**src/rtl/qspi_flash_responder.sv**
```systemverilog
// QSPI flash emulator: decodes mode-0 READ/FAST READ/QUAD OUT/READ ID commands
// and streams bytes from an external byte-wide store, all in the clk_i domain.
module qspi_flash_responder #(
   parameter int          ADDR_W    = 24,
   parameter int          DUMMY_CYC = 8,
   parameter logic [23:0] JEDEC_ID  = 24'hEF4018
) (
   input  logic              clk_i,
   input  logic              reset_i,
   input  logic              qspi_sclk_i,
   input  logic              qspi_cs_ni,
   input  logic [3:0]        qspi_data_i,
   output logic [3:0]        qspi_data_o,
   output logic [3:0]        qspi_data_oen_o,
   output logic              mem_req_o,
   output logic [ADDR_W-1:0] mem_addr_o,
   input  logic [7:0]        mem_rdata_i,
   output logic              busy_o,
   output logic              bad_cmd_o
);

   localparam logic [2:0] ST_IDLE   = 3'd0;
   localparam logic [2:0] ST_CMD    = 3'd1;
   localparam logic [2:0] ST_ADDR   = 3'd2;
   localparam logic [2:0] ST_DUMMY  = 3'd3;
   localparam logic [2:0] ST_DATA   = 3'd4;
   localparam logic [2:0] ST_ID     = 3'd5;
   localparam logic [2:0] ST_IGNORE = 3'd6;
   localparam logic [4:0] DUMMY_LAST = 5'(DUMMY_CYC - 1);

   logic [2:0]        sclk_sync_q, sclk_sync_d;
   logic [2:0]        cs_sync_q, cs_sync_d;
   logic [1:0]        io0_sync_q, io0_sync_d;
   logic [2:0]        state_q, state_d;
   logic [4:0]        cnt_q, cnt_d;
   logic [22:0]       sr_q, sr_d;
   logic              quad_q, quad_d;
   logic              dummy_en_q, dummy_en_d;
   logic [7:0]        cur_q, cur_d;
   logic [3:0]        bits_left_q, bits_left_d;
   logic [7:0]        nxt_q, nxt_d;
   logic              rd_pend_q, rd_pend_d;
   logic [1:0]        id_idx_q, id_idx_d;
   logic [3:0]        data_q, data_d;
   logic [3:0]        oen_q, oen_d;
   logic              mem_req_q, mem_req_d;
   logic [ADDR_W-1:0] mem_addr_q, mem_addr_d;
   logic              busy_q, busy_d;
   logic              bad_cmd_q, bad_cmd_d;

   logic              sclk_rise_s, sclk_fall_s, cs_fall_s, cs_rise_s;
   logic [23:0]       sr_shift_s;
   logic [7:0]        out_byte_s;
   logic              io_unused_s;

   assign io_unused_s = &{1'b0, qspi_data_i[3:1]};

   function automatic logic [7:0] jedec_byte(input logic [1:0] idx);
      case (idx)
         2'd0:    return JEDEC_ID[23:16];
         2'd1:    return JEDEC_ID[15:8];
         default: return JEDEC_ID[7:0];
      endcase
   endfunction

   assign sclk_rise_s = sclk_sync_q[1] & ~sclk_sync_q[2];
   assign sclk_fall_s = ~sclk_sync_q[1] & sclk_sync_q[2];
   assign cs_fall_s   = ~cs_sync_q[1] & cs_sync_q[2];
   assign cs_rise_s   = cs_sync_q[1] & ~cs_sync_q[2];
   assign sr_shift_s  = {sr_q, io0_sync_q[1]};

   // Next-state logic: synchronisers, command decode and byte pipeline
   always_comb begin
      sclk_sync_d = {sclk_sync_q[1:0], qspi_sclk_i};
      cs_sync_d   = {cs_sync_q[1:0], qspi_cs_ni};
      io0_sync_d  = {io0_sync_q[0], qspi_data_i[0]};
      state_d     = state_q;
      cnt_d       = cnt_q;
      sr_d        = sr_q;
      quad_d      = quad_q;
      dummy_en_d  = dummy_en_q;
      cur_d       = cur_q;
      bits_left_d = bits_left_q;
      id_idx_d    = id_idx_q;
      data_d      = data_q;
      oen_d       = oen_q;
      mem_req_d   = 1'b0;
      mem_addr_d  = mem_addr_q;
      busy_d      = ~cs_sync_q[1];
      bad_cmd_d   = 1'b0;
      rd_pend_d   = mem_req_q;
      if (rd_pend_q) nxt_d = mem_rdata_i;
      else           nxt_d = nxt_q;
      if (bits_left_q != 4'd0)    out_byte_s = cur_q;
      else if (state_q == ST_ID)  out_byte_s = jedec_byte(id_idx_q);
      else                        out_byte_s = nxt_q;

      // CS_n release beats any SCLK edge in the same cycle and drops in-flight reads
      if (cs_rise_s) begin
         state_d     = ST_IDLE;
         cnt_d       = 5'd0;
         bits_left_d = 4'd0;
         id_idx_d    = 2'd0;
         data_d      = 4'h0;
         oen_d       = 4'hF;
         rd_pend_d   = 1'b0;
      end else begin
         case (state_q)
            ST_IDLE: begin
               if (cs_fall_s) begin
                  state_d = ST_CMD;
                  cnt_d   = 5'd0;
               end else begin
                  state_d = ST_IDLE;
               end
            end
            ST_CMD: begin
               if (sclk_rise_s) begin
                  sr_d  = sr_shift_s[22:0];
                  cnt_d = cnt_q + 5'd1;
                  if (cnt_q == 5'd7) begin
                     cnt_d       = 5'd0;
                     bits_left_d = 4'd0;
                     case (sr_shift_s[7:0])
                        8'h03: begin state_d = ST_ADDR; quad_d = 1'b0; dummy_en_d = 1'b0; end
                        8'h0B: begin state_d = ST_ADDR; quad_d = 1'b0; dummy_en_d = 1'b1; end
                        8'h6B: begin state_d = ST_ADDR; quad_d = 1'b1; dummy_en_d = 1'b1; end
                        8'h9F: begin state_d = ST_ID;   quad_d = 1'b0; id_idx_d = 2'd0; end
                        default: begin state_d = ST_IGNORE; bad_cmd_d = 1'b1; end
                     endcase
                  end else begin
                     state_d = ST_CMD;
                  end
               end else begin
                  state_d = ST_CMD;
               end
            end
            ST_ADDR: begin
               if (sclk_rise_s) begin
                  sr_d  = sr_shift_s[22:0];
                  cnt_d = cnt_q + 5'd1;
                  if (cnt_q == 5'd23) begin
                     cnt_d      = 5'd0;
                     mem_addr_d = sr_shift_s[ADDR_W-1:0];
                     mem_req_d  = 1'b1;
                     if (dummy_en_q && (DUMMY_CYC != 0)) state_d = ST_DUMMY;
                     else                                 state_d = ST_DATA;
                  end else begin
                     state_d = ST_ADDR;
                  end
               end else begin
                  state_d = ST_ADDR;
               end
            end
            ST_DUMMY: begin
               if (sclk_rise_s && (cnt_q == DUMMY_LAST)) begin
                  state_d = ST_DATA;
                  cnt_d   = 5'd0;
               end else if (sclk_rise_s) begin
                  cnt_d = cnt_q + 5'd1;
               end else begin
                  cnt_d = cnt_q;
               end
            end
            ST_DATA, ST_ID: begin
               if (sclk_fall_s) begin
                  if (quad_q) begin
                     data_d      = out_byte_s[7:4];
                     cur_d       = {out_byte_s[3:0], 4'h0};
                     oen_d       = 4'b0000;
                     bits_left_d = (bits_left_q == 4'd0) ? 4'd4 : bits_left_q - 4'd4;
                  end else begin
                     data_d      = {2'b00, out_byte_s[7], 1'b0};
                     cur_d       = {out_byte_s[6:0], 1'b0};
                     oen_d       = 4'b1101;
                     bits_left_d = (bits_left_q == 4'd0) ? 4'd7 : bits_left_q - 4'd1;
                  end
                  // Loading a fresh byte triggers the prefetch of the following one
                  if (bits_left_q == 4'd0 && state_q == ST_DATA) begin
                     mem_req_d  = 1'b1;
                     mem_addr_d = mem_addr_q + ADDR_W'(1);
                  end else if (bits_left_q == 4'd0) begin
                     id_idx_d = (id_idx_q == 2'd2) ? 2'd0 : id_idx_q + 2'd1;
                  end else begin
                     id_idx_d = id_idx_q;
                  end
               end else begin
                  data_d = data_q;
               end
            end
            ST_IGNORE: state_d = ST_IGNORE;
            default:   state_d = ST_IDLE;
         endcase
      end
   end

   // State and output registers
   always_ff @(posedge clk_i or posedge reset_i) begin
      if (reset_i) begin
         sclk_sync_q <= 3'b000;
         cs_sync_q   <= 3'b111;
         io0_sync_q  <= 2'b00;
         state_q     <= ST_IDLE;
         cnt_q       <= 5'd0;
         sr_q        <= 23'd0;
         quad_q      <= 1'b0;
         dummy_en_q  <= 1'b0;
         cur_q       <= 8'h00;
         bits_left_q <= 4'd0;
         nxt_q       <= 8'h00;
         rd_pend_q   <= 1'b0;
         id_idx_q    <= 2'd0;
         data_q      <= 4'h0;
         oen_q       <= 4'hF;
         mem_req_q   <= 1'b0;
         mem_addr_q  <= '0;
         busy_q      <= 1'b0;
         bad_cmd_q   <= 1'b0;
      end else begin
         sclk_sync_q <= sclk_sync_d;
         cs_sync_q   <= cs_sync_d;
         io0_sync_q  <= io0_sync_d;
         state_q     <= state_d;
         cnt_q       <= cnt_d;
         sr_q        <= sr_d;
         quad_q      <= quad_d;
         dummy_en_q  <= dummy_en_d;
         cur_q       <= cur_d;
         bits_left_q <= bits_left_d;
         nxt_q       <= nxt_d;
         rd_pend_q   <= rd_pend_d;
         id_idx_q    <= id_idx_d;
         data_q      <= data_d;
         oen_q       <= oen_d;
         mem_req_q   <= mem_req_d;
         mem_addr_q  <= mem_addr_d;
         busy_q      <= busy_d;
         bad_cmd_q   <= bad_cmd_d;
      end
   end

   assign qspi_data_o     = data_q;
   assign qspi_data_oen_o = oen_q;
   assign mem_req_o       = mem_req_q;
   assign mem_addr_o      = mem_addr_q;
   assign busy_o          = busy_q;
   assign bad_cmd_o       = bad_cmd_q;

endmodule

```
**config.mk**
```make
export PLATFORM = asap7
export DESIGN_NAME = qspi_flash_responder
export DESIGN_NICKNAME = d
export VERILOG_FILES = /design/src/rtl/qspi_flash_responder.sv
export SDC_FILE = /design/constraint.sdc
export NUM_CORES = 1
export LEC_CHECK = 0
export BUFFER_PORTS_ARGS = -buffer_cell BUFx4_ASAP7_75t_R
export CORE_ASPECT_RATIO = 1.25
export CORE_MARGIN = 1.5
export CORE_UTILIZATION = 45
export CORNER = BC
export DETAILED_ROUTE_END_ITERATION = 8
export GPL_TIMING_DRIVEN = 0
export PLACE_DENSITY = 0.74
export SETUP_SLACK_MARGIN = 10.0
export SLEW_MARGIN = 30
export SYNTH_ARGS = -nofsm -noshare
export SYNTH_HDL_FRONTEND = slang
export SYNTH_SLANG_ARGS = --single-unit
export TNS_END_PERCENT = 100
```
**constraint.sdc**
```tcl
# times in ps, capacitances in fF
create_clock -name clk_i -period 350 [get_ports clk_i]
set_input_delay 17.5 -clock clk_i [delete_from_list [all_inputs] [get_ports clk_i]]
set_output_delay 17.5 -clock clk_i [all_outputs]
set_load 2 [all_outputs]
```
* Word-level counts from Yosys, hierarchy flattened *
Cells that the tools add are included.
W data, S select, Z words.

cells by class
  add/subtract/negate cells = 5
  $mul = 0
  div/mod/pow operators = 0
  magnitude comparators = 0
  equal/unequal tests = 29
  shift-type cells = 0
  mux-type cells = 67
  bitwise logic cells = 9
  reductions and logical operators = 29

operator list
  cell                     number
  $mux W24                 4
  $mux W4                  15
  $pmux W24 S2             1
  $mux W5                  8
  $add A24 B1 Y24 const B  1
  $mux W8                  3
  $ne A3 B3 Y1 const B     8
  $mux W3                  7
  $pmux W5 S4              1
  $pmux W3 S6              1
  $mux W2                  8
  $pmux W8 S2              1
  $reduce_and A5 Y1        3
  $mux W1                  12
  $ne A2 B2 Y1 const B     5
  $reduce_bool A2 Y1       5
  $eq A3 B3 Y1 const B     3
  $eq A8 B2 Y1 const B     1
  $eq A8 B4 Y1 const B     1
  $eq A8 B7 Y1 const B     1
  $eq A8 B8 Y1 const B     1
  $pmux W4 S2              1
  $reduce_and A7 Y1        1
  $eq A3 B2 Y1 const B     2
  other kinds (30)         45

storage, ports and cells
  register bits = 99
  bits in latches = 0
  RAM bits = 0
  memory bits (read-only) = 0
  bits of input ports = 16
  output and inout port bits = 35
  logic and storage cells = 158
  memories = 0

* Depth between registers and ports, before layout *
Gate-level depths: netlist of run 1.

  depth in word-level cells = 8
  mapped depth = 8
  gate-level depth less buffers = 5

* Worst setup path before layout of run 1 *
OpenSTA, ideal clock, no wires.

  kind = register to register
  start point = register cnt_q[0]
  end point = register mem_addr_q[17], in the netlist mem_addr_o[17]
  setup time = 14.7 ps
  arrival time = 207.3 ps
  required time = 335.3 ps
  path slack = 128.0 ps
  stages on the path, launching flop included = 7
  buffers on the path = 1
  cells stage by stage = DFFASRHQNx1 OR3x1 OR5x1 OA33x2 BUFx4f AOI22x1 OA21x2

on the way
  longest elaborated chain between the ends = 3

RTL lines
  element                      RTL line  RTL
  from (decl)                  35        logic [4:0] cnt_q, cnt_d;
  from (signal assigned)       224       cnt_q <= cnt_d;
  $eq A5 B5 Y1                 142       if (cnt_q == 5'd23) begin
  $ne A2 B2 Y1 (no line)       -
  $reduce_and A6 Y1 (no line)  -
  to (signal assigned)         236       mem_addr_q <= mem_addr_d;
  to (decl)                    47        logic [ADDR_W-1:0] mem_addr_q, mem_addr_d;

Every way passes these cells.
A chain may end at the register's enable or synchronous reset.

* Worst setup path in the final report of run 1 *
Same ends and word-level chain as after synthesis.

==> results_dict.tcl, run 1 <==
set metrics [dict create \
    status "completed" \
    endpoint_kind "register" \
    root_buffer "BUFx4" \
    die_w_um 14.88 \
    holdWs_ps 4.486 \
    clock_latency_ps 50 \
    fin_ws_ps 105.9 \
    setup_viol 0 \
    synth_seq_area_share 0.4581 \
    max_slew_margin 0.7571 \
    antenna_left 0 \
    fin_skew_ps 3.773 \
    nFillCells 920 \
    crit_chain "OR3x1 > OR5x1 > OA33x2 > BUFx4f > AOI22x1 > OA21x2" \
    slowest_delay_ps 59 \
    drv_cap 0 \
    core-area_um2 172.4 \
    path_delay_family "simple AND/OR/NAND/NOR gates" \
    die_h_um 17.86 \
    cts_tree "done" \
    boundaryPins 51 \
    cp.buffers_inverters 1 \
    multi_input_area_um2 37.16 \
    drive_gt1_frac 0.3249 \
    netSwitchingFraction 0.3585 \
    synth_xor_area_frac 0.01009 \
    path_clk_slew_ps 21 \
    hpwl_um 1296 \
    first_global_vias 5757 \
    seqCellArea_um2 36.39 \
    placed_area_um2 92.22 \
    ir_drop_v 0.002617 \
    p_int_mw 0.5555 \
    firstDrtPassIters 6 \
    hold_path_class "in -> async" \
    arrival_ps 282 \
    finalHoldViolCount 0 \
    power_density_nw_per_um2 9010 \
    cts_made_buffers 9 \
    wl_per_cell_um 2.016 \
    critPathKind "reg -> reg" \
    area_growth_pct 20.98 \
    syn_area_um2 79.45 \
    grt_max_degree 43 \
    cts_resized 0 \
    synthArstFlopShare 1.000 \
    grt_pass1_wl_um 2819 \
    avgViaCountPerCell 7.117 \
    m4_length_um 144 \
    highest_layer "M5" \
    crit_required_ps 388 \
    critPathSlowestCell "DFFASRHQNx1" \
    p_leak_nw 51.98 \
    clockBufferDepth 2 \
    nNetsFinal 759 \
    post-route-min-period_ps 244.1 \
    drt_iter0_drc 194 \
    tightest_slew_ps 77.73 \
    dr_wl_m3_um 944 \
    gp_congestion 0.5646 \
    synthSimpleGateAreaFrac 0.2048 \
    finalMaxSlewViolations 0 \
    design_area_um2 96.11 \
    clockPowerShare 0.283 \
    synth.distinct_cells 43 \
    cts_setup_buffers 0 \
    grt.total_usage 0.08002 \
    net-switching-power_mw 0.3104 \
    grt_overflow 0 \
    drc 0 \
    port_buffers 47 \
    routedLengthm2_um 586 \
    routed_wl_um 1726 \
    initial_utilization 0.4608 \
    rows 54 \
    yosysWarningCount 1 \
    place_ws_ps 112.2 \
    synth_area_per_cell_um2 0.1416 \
    rsz0062_at_grt "no" \
    power.total_mw 0.8660 \
    cp_max_fo 10 \
    syn-instance-count 561 \
    num_antenna_cells 0 \
    die_area_um2 265.8 \
    cts_hold_buffers 27 \
    clock_sinks 96 \
    ys_ff_latch 96 \
    synth_compound_area_frac 0.2529 \
    fin_util 0.5574 \
    htree_levels 3 \
    setup.worst_path.start_class "register" \
    p_comb_frac 0.227 \
    vias 6092 \
    finalCritPeriodShare 0.6974 \
    synth_comb_area_leader "compound AO/OA/AOI/OAI gates" \
    synth_fa_ha_area_frac 0 \
    max_freq_mhz 4097 \
    synth_ff_type "DFFASRHQNx1" \
    seqPwrFrac 0.490 \
]
-- kinds of logic (layout without fill, tap and decap cells) --
logic type | Yosys count | in the layout
flip-flops | 96 | 96
AO/OA/AOI/OAI | 181 | 181
other | 1 | 96
AND/OR/NAND/NOR | 172 | 172
XOR/XNOR | 5 | 5
buffers and inverters | 106 | 198
-- cell usage in the layout (no fill, tap or decap), drive strengths merged, types with 6 or more instances in the layout --
cell	instances
AO32	17
NOR2	10
AND2	40
NAND2	28
AND4	9
OAI22	6
OR3	22
OAI21	13
OA211	8
OR4	17
BUF	115
AND5	8
AO22	7
INV	82
TIEHI	96
OR2	11
OA21	45
AND3	18
AOI21	31
DFFASRHQN	96
AO21	42
-- state kept, by name, summed over array words and instances (netlist names) --
signal           count
quad_q               1
qspi_data_oen_o      2
bits_left_q          4
cur_q                7
mem_addr_o          24
dummy_en_q           1
qspi_data_o          4
bad_cmd_o            1
state_q              3
io0_sync_q           2
nxt_q                8
cnt_q                5
mem_req_o            1
sr_q                23
busy_o               1
id_idx_q             2
rd_pend_q            1
sclk_sync_q          3
cs_sync_q            3
-- Yosys cell counts (2+ instances only) --
cell | count | area share
XNOR2x2 | 3 | 0.0061
OA211x2 | 8 | 0.012
NOR3x1 | 3 | 0.0061
AOI211x1 | 2 | 0.0044
OR3x2 | 3 | 0.0039
XOR2x2 | 2 | 0.0040
AO32x1 | 17 | 0.025
NAND2x1 | 28 | 0.031
BUFx4f | 2 | 0.0029
OA33x2 | 2 | 0.0037
OR4x1 | 16 | 0.021
OR5x1 | 5 | 0.0073
OAI21x1 | 13 | 0.019
BUFx2 | 17 | 0.016
INVx1 | 75 | 0.041
OR3x1 | 18 | 0.020
INVx2 | 3 | 0.0022
BUFx3 | 6 | 0.0066
DFFASRHQNx1 | 96 | 0.46
AND4x1 | 9 | 0.012
AO21x1 | 42 | 0.046
BUFx6f | 2 | 0.0037
OA21x2 | 45 | 0.058
OR2x2 | 11 | 0.012
AND5x1 | 8 | 0.012
AND2x2 | 39 | 0.043
AO22x1 | 7 | 0.012
OAI22x1 | 6 | 0.011
NOR2x1 | 10 | 0.011
AND3x1 | 17 | 0.019
AO221x1 | 4 | 0.0073
AOI21x1 | 31 | 0.046
-- layer usage --
metal  vias up  GRT usage
M1        2241          -
M2        3404     0.1684
M3         382     0.1796
M4          65    0.01679
M5           0    0.02232
M6           0          0
M7           -          0
-- per-stage QoR --
step | std cells | setup TNS, ps
2_1_floorplan | 656 | 0
3_3_place_gp | 811 | -15.28
3_5_place_dp | 813 | 0
4_1_cts | 856 | 0
5_1_grt | 856 | 0
6_report | 856 | 0
-- path summary, 6_finish.rpt --
kind                                     start                  to  slack (ps)  cells past startpoint
min in group clk_i              qspi_data_i[0]       io0_sync_q[0]           5                      4
max in group asynchronous              reset_i  qspi_data_oen_o[1]         272                      5
worst min-delay path                   reset_i              busy_o           4                      4
worst min register to register   io0_sync_q[0]       io0_sync_q[1]          32                      1
worst max-delay path                  cnt_q[0]      mem_addr_o[17]         106                      6
worst max register to register        cnt_q[0]      mem_addr_o[17]         106                      6
-- worst reg2reg max path, stage by stage (launching register included) --
cell,delay (ps)
DFFASRHQNx1,59
OR3x1,37
OR5x1,36
OA33x2,40
BUFx4f,27
AOI22x1,15
OA21x2,18
-- power by group through the flow --
stage / logic [mW] / clock network [mW] / registers [mW]
after floorplan: 0.166 / 0 / 0.424
after global placement: 0.182 / 0 / 0.435
after detailed placement: 0.189 / 0 / 0.434
after CTS: 0.196 / 0.248 / 0.424
after global routing: 0.206 / 0.262 / 0.429
final: 0.197 / 0.245 / 0.425
-- layout make-up --
type	instances	area share
plain buffers	28	0.02488
clock buffers	11	0.01320
clock inverters	5	0.006826
inverters	78	0.03626
multi-input cells	358	0.3867
flip-flops and latches	96	0.3786
well taps	108	0.03277
tie cells	96	0.04369
repair buffers	76	0.07706
Power figures use the tool's default switching activity.
==> run 2, diff against run 1 <==
Settings changed: PLACE_DENSITY 0.74 to 0.76.
Clock period 350 ps to 200 ps, I/O delays scaled along.
==> results_dict.tcl, run 2 (same netlist as run 1, synthesis figures left out) <==
set metrics [dict create \
    nFillCells 773 \
    worst_r2r_endpoint "mem_addr_o[22]" \
    mostFrequentLayoutCells "DFFASRHQNx1, TIEHIx1, INVx1, BUFx3, BUFx4" \
    grt.total_usage 0.09207 \
    endpoint_kind "register" \
    drv_cap 0 \
    multi_input_area_um2 39.44 \
    clock_latency_ps 51 \
    ff2ff_setup_slack_ps -25 \
    crit_required_ps 247 \
    die_h_um 17.86 \
    fin_skew_ps 4.114 \
    path_clk_slew_ps 23 \
    avgViaCountPerCell 7.257 \
    initial_utilization 0.4608 \
    finalMaxSlewViolations 0 \
    routed_wl_um 2065 \
    rr_startpoint "mem_addr_o[1]" \
    clockPowerShare 0.267 \
    dr_wl_m3_um 1162 \
    rsz0062_at_grt "yes" \
    first_global_vias 6328 \
    finalCritPeriodShare 1.123 \
    critPathKind "reg -> reg" \
    drt_iter0_drc 158 \
    power_density_nw_per_um2 14620 \
    nNetsFinal 855 \
    setup_viol 50 \
    grt_overflow 0 \
    ir_drop_v 0.004860 \
    port_buffers 47 \
    drive_gt1_frac 0.4294 \
    fin_ws_ps -24.53 \
    p_comb_frac 0.276 \
    boundaryPins 51 \
    root_buffer "BUFx4" \
    htree_levels 3 \
    core-area_um2 172.4 \
    seqCellArea_um2 36.39 \
    vias 6901 \
    power.total_mw 1.601 \
    cts_made_buffers 9 \
    clockBufferDepth 2 \
    tightest_slew_ps 88.94 \
    max_freq_mhz 4454 \
    finalHoldViolCount 1 \
    cts_tree "done" \
    p_int_mw 1.016 \
    hold_path_class "in -> async" \
    routedLengthm2_um 634 \
    setup.worst_path.start_class "register" \
    max_slew_margin 0.7221 \
    holdWs_ps -0.1505 \
    net-switching-power_mw 0.5846 \
    firstDrtPassIters 4 \
    m4_length_um 198 \
    grt_pass1_wl_um 3201 \
    seqPwrFrac 0.457 \
    rows 54 \
    arrival_ps 271 \
    p_leak_nw 71.90 \
    rr_worst_depth 6 \
    clock_sinks 96 \
    drc 0 \
    largest_reg_flops 24 \
    gp_congestion 0.5682 \
    netSwitchingFraction 0.3651 \
    num_antenna_cells 0 \
    fin_util 0.6354 \
    cp_max_fo 8 \
    status "finished, violations left" \
    violations "negative hold slack, negative setup slack" \
    die_area_um2 265.8 \
    wl_per_cell_um 2.171 \
    hpwl_um 1321 \
    grt_max_degree 38 \
    area_growth_pct 37.90 \
    die_w_um 14.88 \
    post-route-min-period_ps 224.5 \
    antenna_left 0 \
]
## run 2: how the worst max path moves through the flow
stage	from	to	slack (ps)
4_1_cts	mem_addr_o[5]	mem_addr_o[20]	-18
2_1_floorplan	mem_addr_o[0]	mem_addr_o[22]	-17
5_1_grt	mem_addr_o[1]	mem_addr_o[22]	-27
6_report	mem_addr_o[1]	mem_addr_o[22]	-25
3_5_place_dp	cnt_q[0]	mem_addr_o[17]	-30
3_3_place_gp	cnt_q[0]	mem_addr_o[17]	-29
## run 2: what timing repair did
action	4_1_cts	5_1_grt
gates resized for setup	75	16
hold buffers	38	0
gates cloned	7	0
setup buffers	66	14
pin swaps	43	41
endpoints found under the hold margin	39	0
setup endpoints to repair	71	75
## run 2: power groups by stage
stage | sequential (mW) | clock (mW) | combinational (mW)
2_1_floorplan | 0.741 | 0 | 0.296
3_3_place_gp | 0.759 | 0 | 0.324
3_5_place_dp | 0.760 | 0 | 0.336
4_1_cts | 0.730 | 0.428 | 0.431
5_1_grt | 0.738 | 0.451 | 0.458
6_report | 0.731 | 0.428 | 0.442
## run 2: cell type report
cell class	count	share of cell area
multi-input combinational	358	0.3600
sequential	96	0.3322
timing repair buffer	173	0.1577
tie	96	0.03833
buffer	27	0.03340
inverter	78	0.03287
tap	108	0.02875
clock buffer	10	0.01051
clock inverter	5	0.006255
## run 2: worst max-delay path, stage by stage, from the launching register on
cell and delay, ps:
DFFASRHQNx1 51, OR3x4 41, OR4x1 32, BUFx6f 17
OR5x1 33, AO21x1 17, OA211x2 26
## run 2: per-layer routing
layer	global-route usage	vias up
M3	0.2120	596
M5	0.02930	2
M1	-	2430
M7	0	-
M4	0.02000	75
M2	0.1832	3798
M6	0	0
## run 2: per-stage QoR
| stage | cells | setup WS (ps) | cell area (µm²) | hold WS, ps | setup TNS [ps] |
|---|---|---|---|---|---|
| floorplan | 656 | -16.95 | 84.49 | 0.02820 | -200.5 |
| CTS | 938 | -17.62 | 107.7 | 0.5261 | -157.7 |
| global route | 951 | -26.82 | 109.6 | 1.339 | -436.5 |
| global placement | 811 | -29.37 | 92.44 | 16.27 | -854.7 |
| detailed placement | 813 | -30.41 | 93.09 | 16.33 | -898.5 |
| finish | 951 | -24.53 | 109.6 | -0.1505 | -308.9 |
==> run 3, diff against run 2 <==
Settings changed: ABC_AREA from default to 1, PLACE_DENSITY 0.76 to 0.74.
Clock period 200 ps to 240 ps, I/O delays scaled along.
==> results_dict.tcl, run 3 <==
set metrics [dict create \
    drt_iter0_drc 83 \
    die_h_um 18.14 \
    fin_skew_ps 3.650 \
    synth.distinct_cells 31 \
    finalMaxSlewViolations 0 \
    cts_tree "done" \
    max_freq_mhz 4434 \
    largest_reg_flops 24 \
    critPathKind "reg -> reg" \
    port_buffers 47 \
    wl_per_cell_um 1.803 \
    die_w_um 15.11 \
    max_slew_margin 0.7252 \
    clock_latency_ps 50 \
    power.total_mw 1.249 \
    grt_max_degree 37 \
    status "completed" \
    hpwl_um 1278 \
    synth_common_cells "DFFASRHQNx1, INVx1, NOR2x1, NAND2x1, AO21x1" \
    grt_pass1_wl_um 2761 \
    root_buffer "BUFx4" \
    die_area_um2 274.1 \
    crit_required_ps 277 \
    num_antenna_cells 0 \
    highest_layer "M5" \
    endpoint_kind "register" \
    grt.total_usage 0.07695 \
    htree_levels 3 \
    synth_ff_type "DFFASRHQNx1" \
    avgViaCountPerCell 6.360 \
    area_growth_pct 22.65 \
    nFillCells 956 \
    seqCellArea_um2 36.39 \
    routedLengthm2_um 596 \
    placed_area_um2 95.35 \
    first_global_vias 5726 \
    firstDrtPassIters 4 \
    boundaryPins 51 \
    finalHoldViolCount 0 \
    synth_top_area_cell "DFFASRHQNx1" \
    cts_made_buffers 9 \
    setup_viol 0 \
    routed_wl_um 1677 \
    synth_seq_area_share 0.4410 \
    finalCritPeriodShare 0.9397 \
    hold_path_class "in -> reg" \
    design_area_um2 101.2 \
    synth_area_per_cell_um2 0.1337 \
    p_leak_nw 54.09 \
    rsz0062_at_grt "yes" \
    clock_sinks 96 \
    grt_overflow 0 \
    cp_max_fo 10 \
    path_clk_slew_ps 21 \
    initial_utilization 0.4594 \
    syn_area_um2 82.52 \
    clockBufferDepth 2 \
    rows 55 \
    syn-instance-count 617 \
    synth_most_common_cell "DFFASRHQNx1" \
    hold_depth 4 \
    post-route-min-period_ps 225.5 \
    tightest_slew_ps 87.94 \
    setup.worst_path.start_class "register" \
    arrival_ps 262 \
    ir_drop_v 0.003214 \
    antenna_left 0 \
    drive_gt1_frac 0.2549 \
    synthArstFlopShare 1.000 \
    rr_worst_depth 9 \
    core-area_um2 179.6 \
    drc 0 \
    multi_input_area_um2 40.21 \
    ys_ff_latch 96 \
    dr_wl_m3_um 921 \
    gp_congestion 0.5373 \
    fin_tns_setup_ps 0 \
    power_density_nw_per_um2 12340 \
    synth_area_leaders "DFFASRHQNx1, NOR2x1, NAND2x1" \
    synth_top_area_share 0.4410 \
    drv_cap 0 \
    nNetsFinal 831 \
    mostFrequentLayoutCells "DFFASRHQNx1, TIEHIx1, INVx1, NOR2x1, NAND2x1" \
    m4_length_um 109 \
    yosysWarningCount 1 \
    vias 5915 \
]
[run 3: cell types whose count changed after synthesis, moves of 14 or more]
cell     delta
AO21x1     +27
AO32x1     -17
OR3x1      -18
OAI21x1    +28
AND2x2     -14
NAND2x1    +43
NOR2x1     +71
OA21x2     -22
[run 3: final cells by class]
class                   count  area share
repair buffers             92     0.08701
tie cells                  96     0.04149
plain buffers              25     0.02319
well taps                 110     0.03169
multi-input cells         404      0.3973
flip-flops and latches     96      0.3596
clock inverters             3    0.002449
clock buffers              13     0.01613
inverters                  91     0.04120
[run 3: power by group]
part | internal, mW | total, mW | switching (mW)
Sequential | 0.482 | 0.550 | 0.0687
Clock | 0.178 | 0.385 | 0.208
Combinational | 0.150 | 0.313 | 0.163
[run 3: repair_timing]
action	4_1_cts	5_1_grt
hold endpoints to repair	42	2
endpoints found under the setup margin	43	48
resized for setup	5	10
setup buffers	6	6
hold buffers	30	1
pin swaps	2	2
[run 3: path summary, 6_finish.rpt]
path,endpoint,slack [ps],startpoint
max in group asynchronous,cs_sync_q[0],124,reset_i
min reg2reg,cs_sync_q[1],31,cs_sync_q[0]
min,nxt_q[7],3,mem_rdata_i[7]
max reg2reg,sr_q[1],14,state_q[0]
max,sr_q[1],14,state_q[0]
min in group asynchronous,nxt_q[5],13,reset_i
[run 3: logic make-up (layout without fill, tap and decap cells)]
| group | Yosys count | after routing | share of synthesized area |
|---|---|---|---|
| buffers and inverters | 116 | 224 | 0.07473 |
| XOR/XNOR | 10 | 10 | 0.01943 |
| flip-flops | 96 | 96 | 0.4410 |
| AND/OR/NAND/NOR | 225 | 225 | 0.2482 |
| AO/OA/AOI/OAI | 169 | 169 | 0.2161 |
| other | 1 | 96 | 0.0005300 |
[run 3: worst max-delay path: stages (launching register included)]
cell         delay, ps
DFFASRHQNx1         41
BUFx3               22
INVx4               14
AND3x4              24
INVx1               13
AO221x1             27
BUFx4f              22
BUFx12f             19
NAND2x1              8
OA21x2              17
[run 3: per-layer routing]
layer | vias up | GRT usage
M1 | 2273 | -
M2 | 3303 | 0.1622
M3 | 295 | 0.1705
M4 | 44 | 0.01899
M5 | 0 | 0.02059
M6 | 0 | 0
M7 | - | 0
[run 3: stage by stage]
| stage | utilization | setup WS, ps | hold slack, ps | std cells |
|---|---|---|---|---|
| after floorplan | - | 18.64 | 2.028 | 712 |
| after global placement | 0.5272 | -7.685 | 18.33 | 869 |
| after detailed placement | 0.5308 | -8.351 | 18.31 | 871 |
| after CTS | 0.5576 | 10.07 | 1.070 | 923 |
| after global routing | 0.5635 | 6.675 | 0.2284 | 930 |
| final | 0.5635 | 14.47 | 2.930 | 930 |
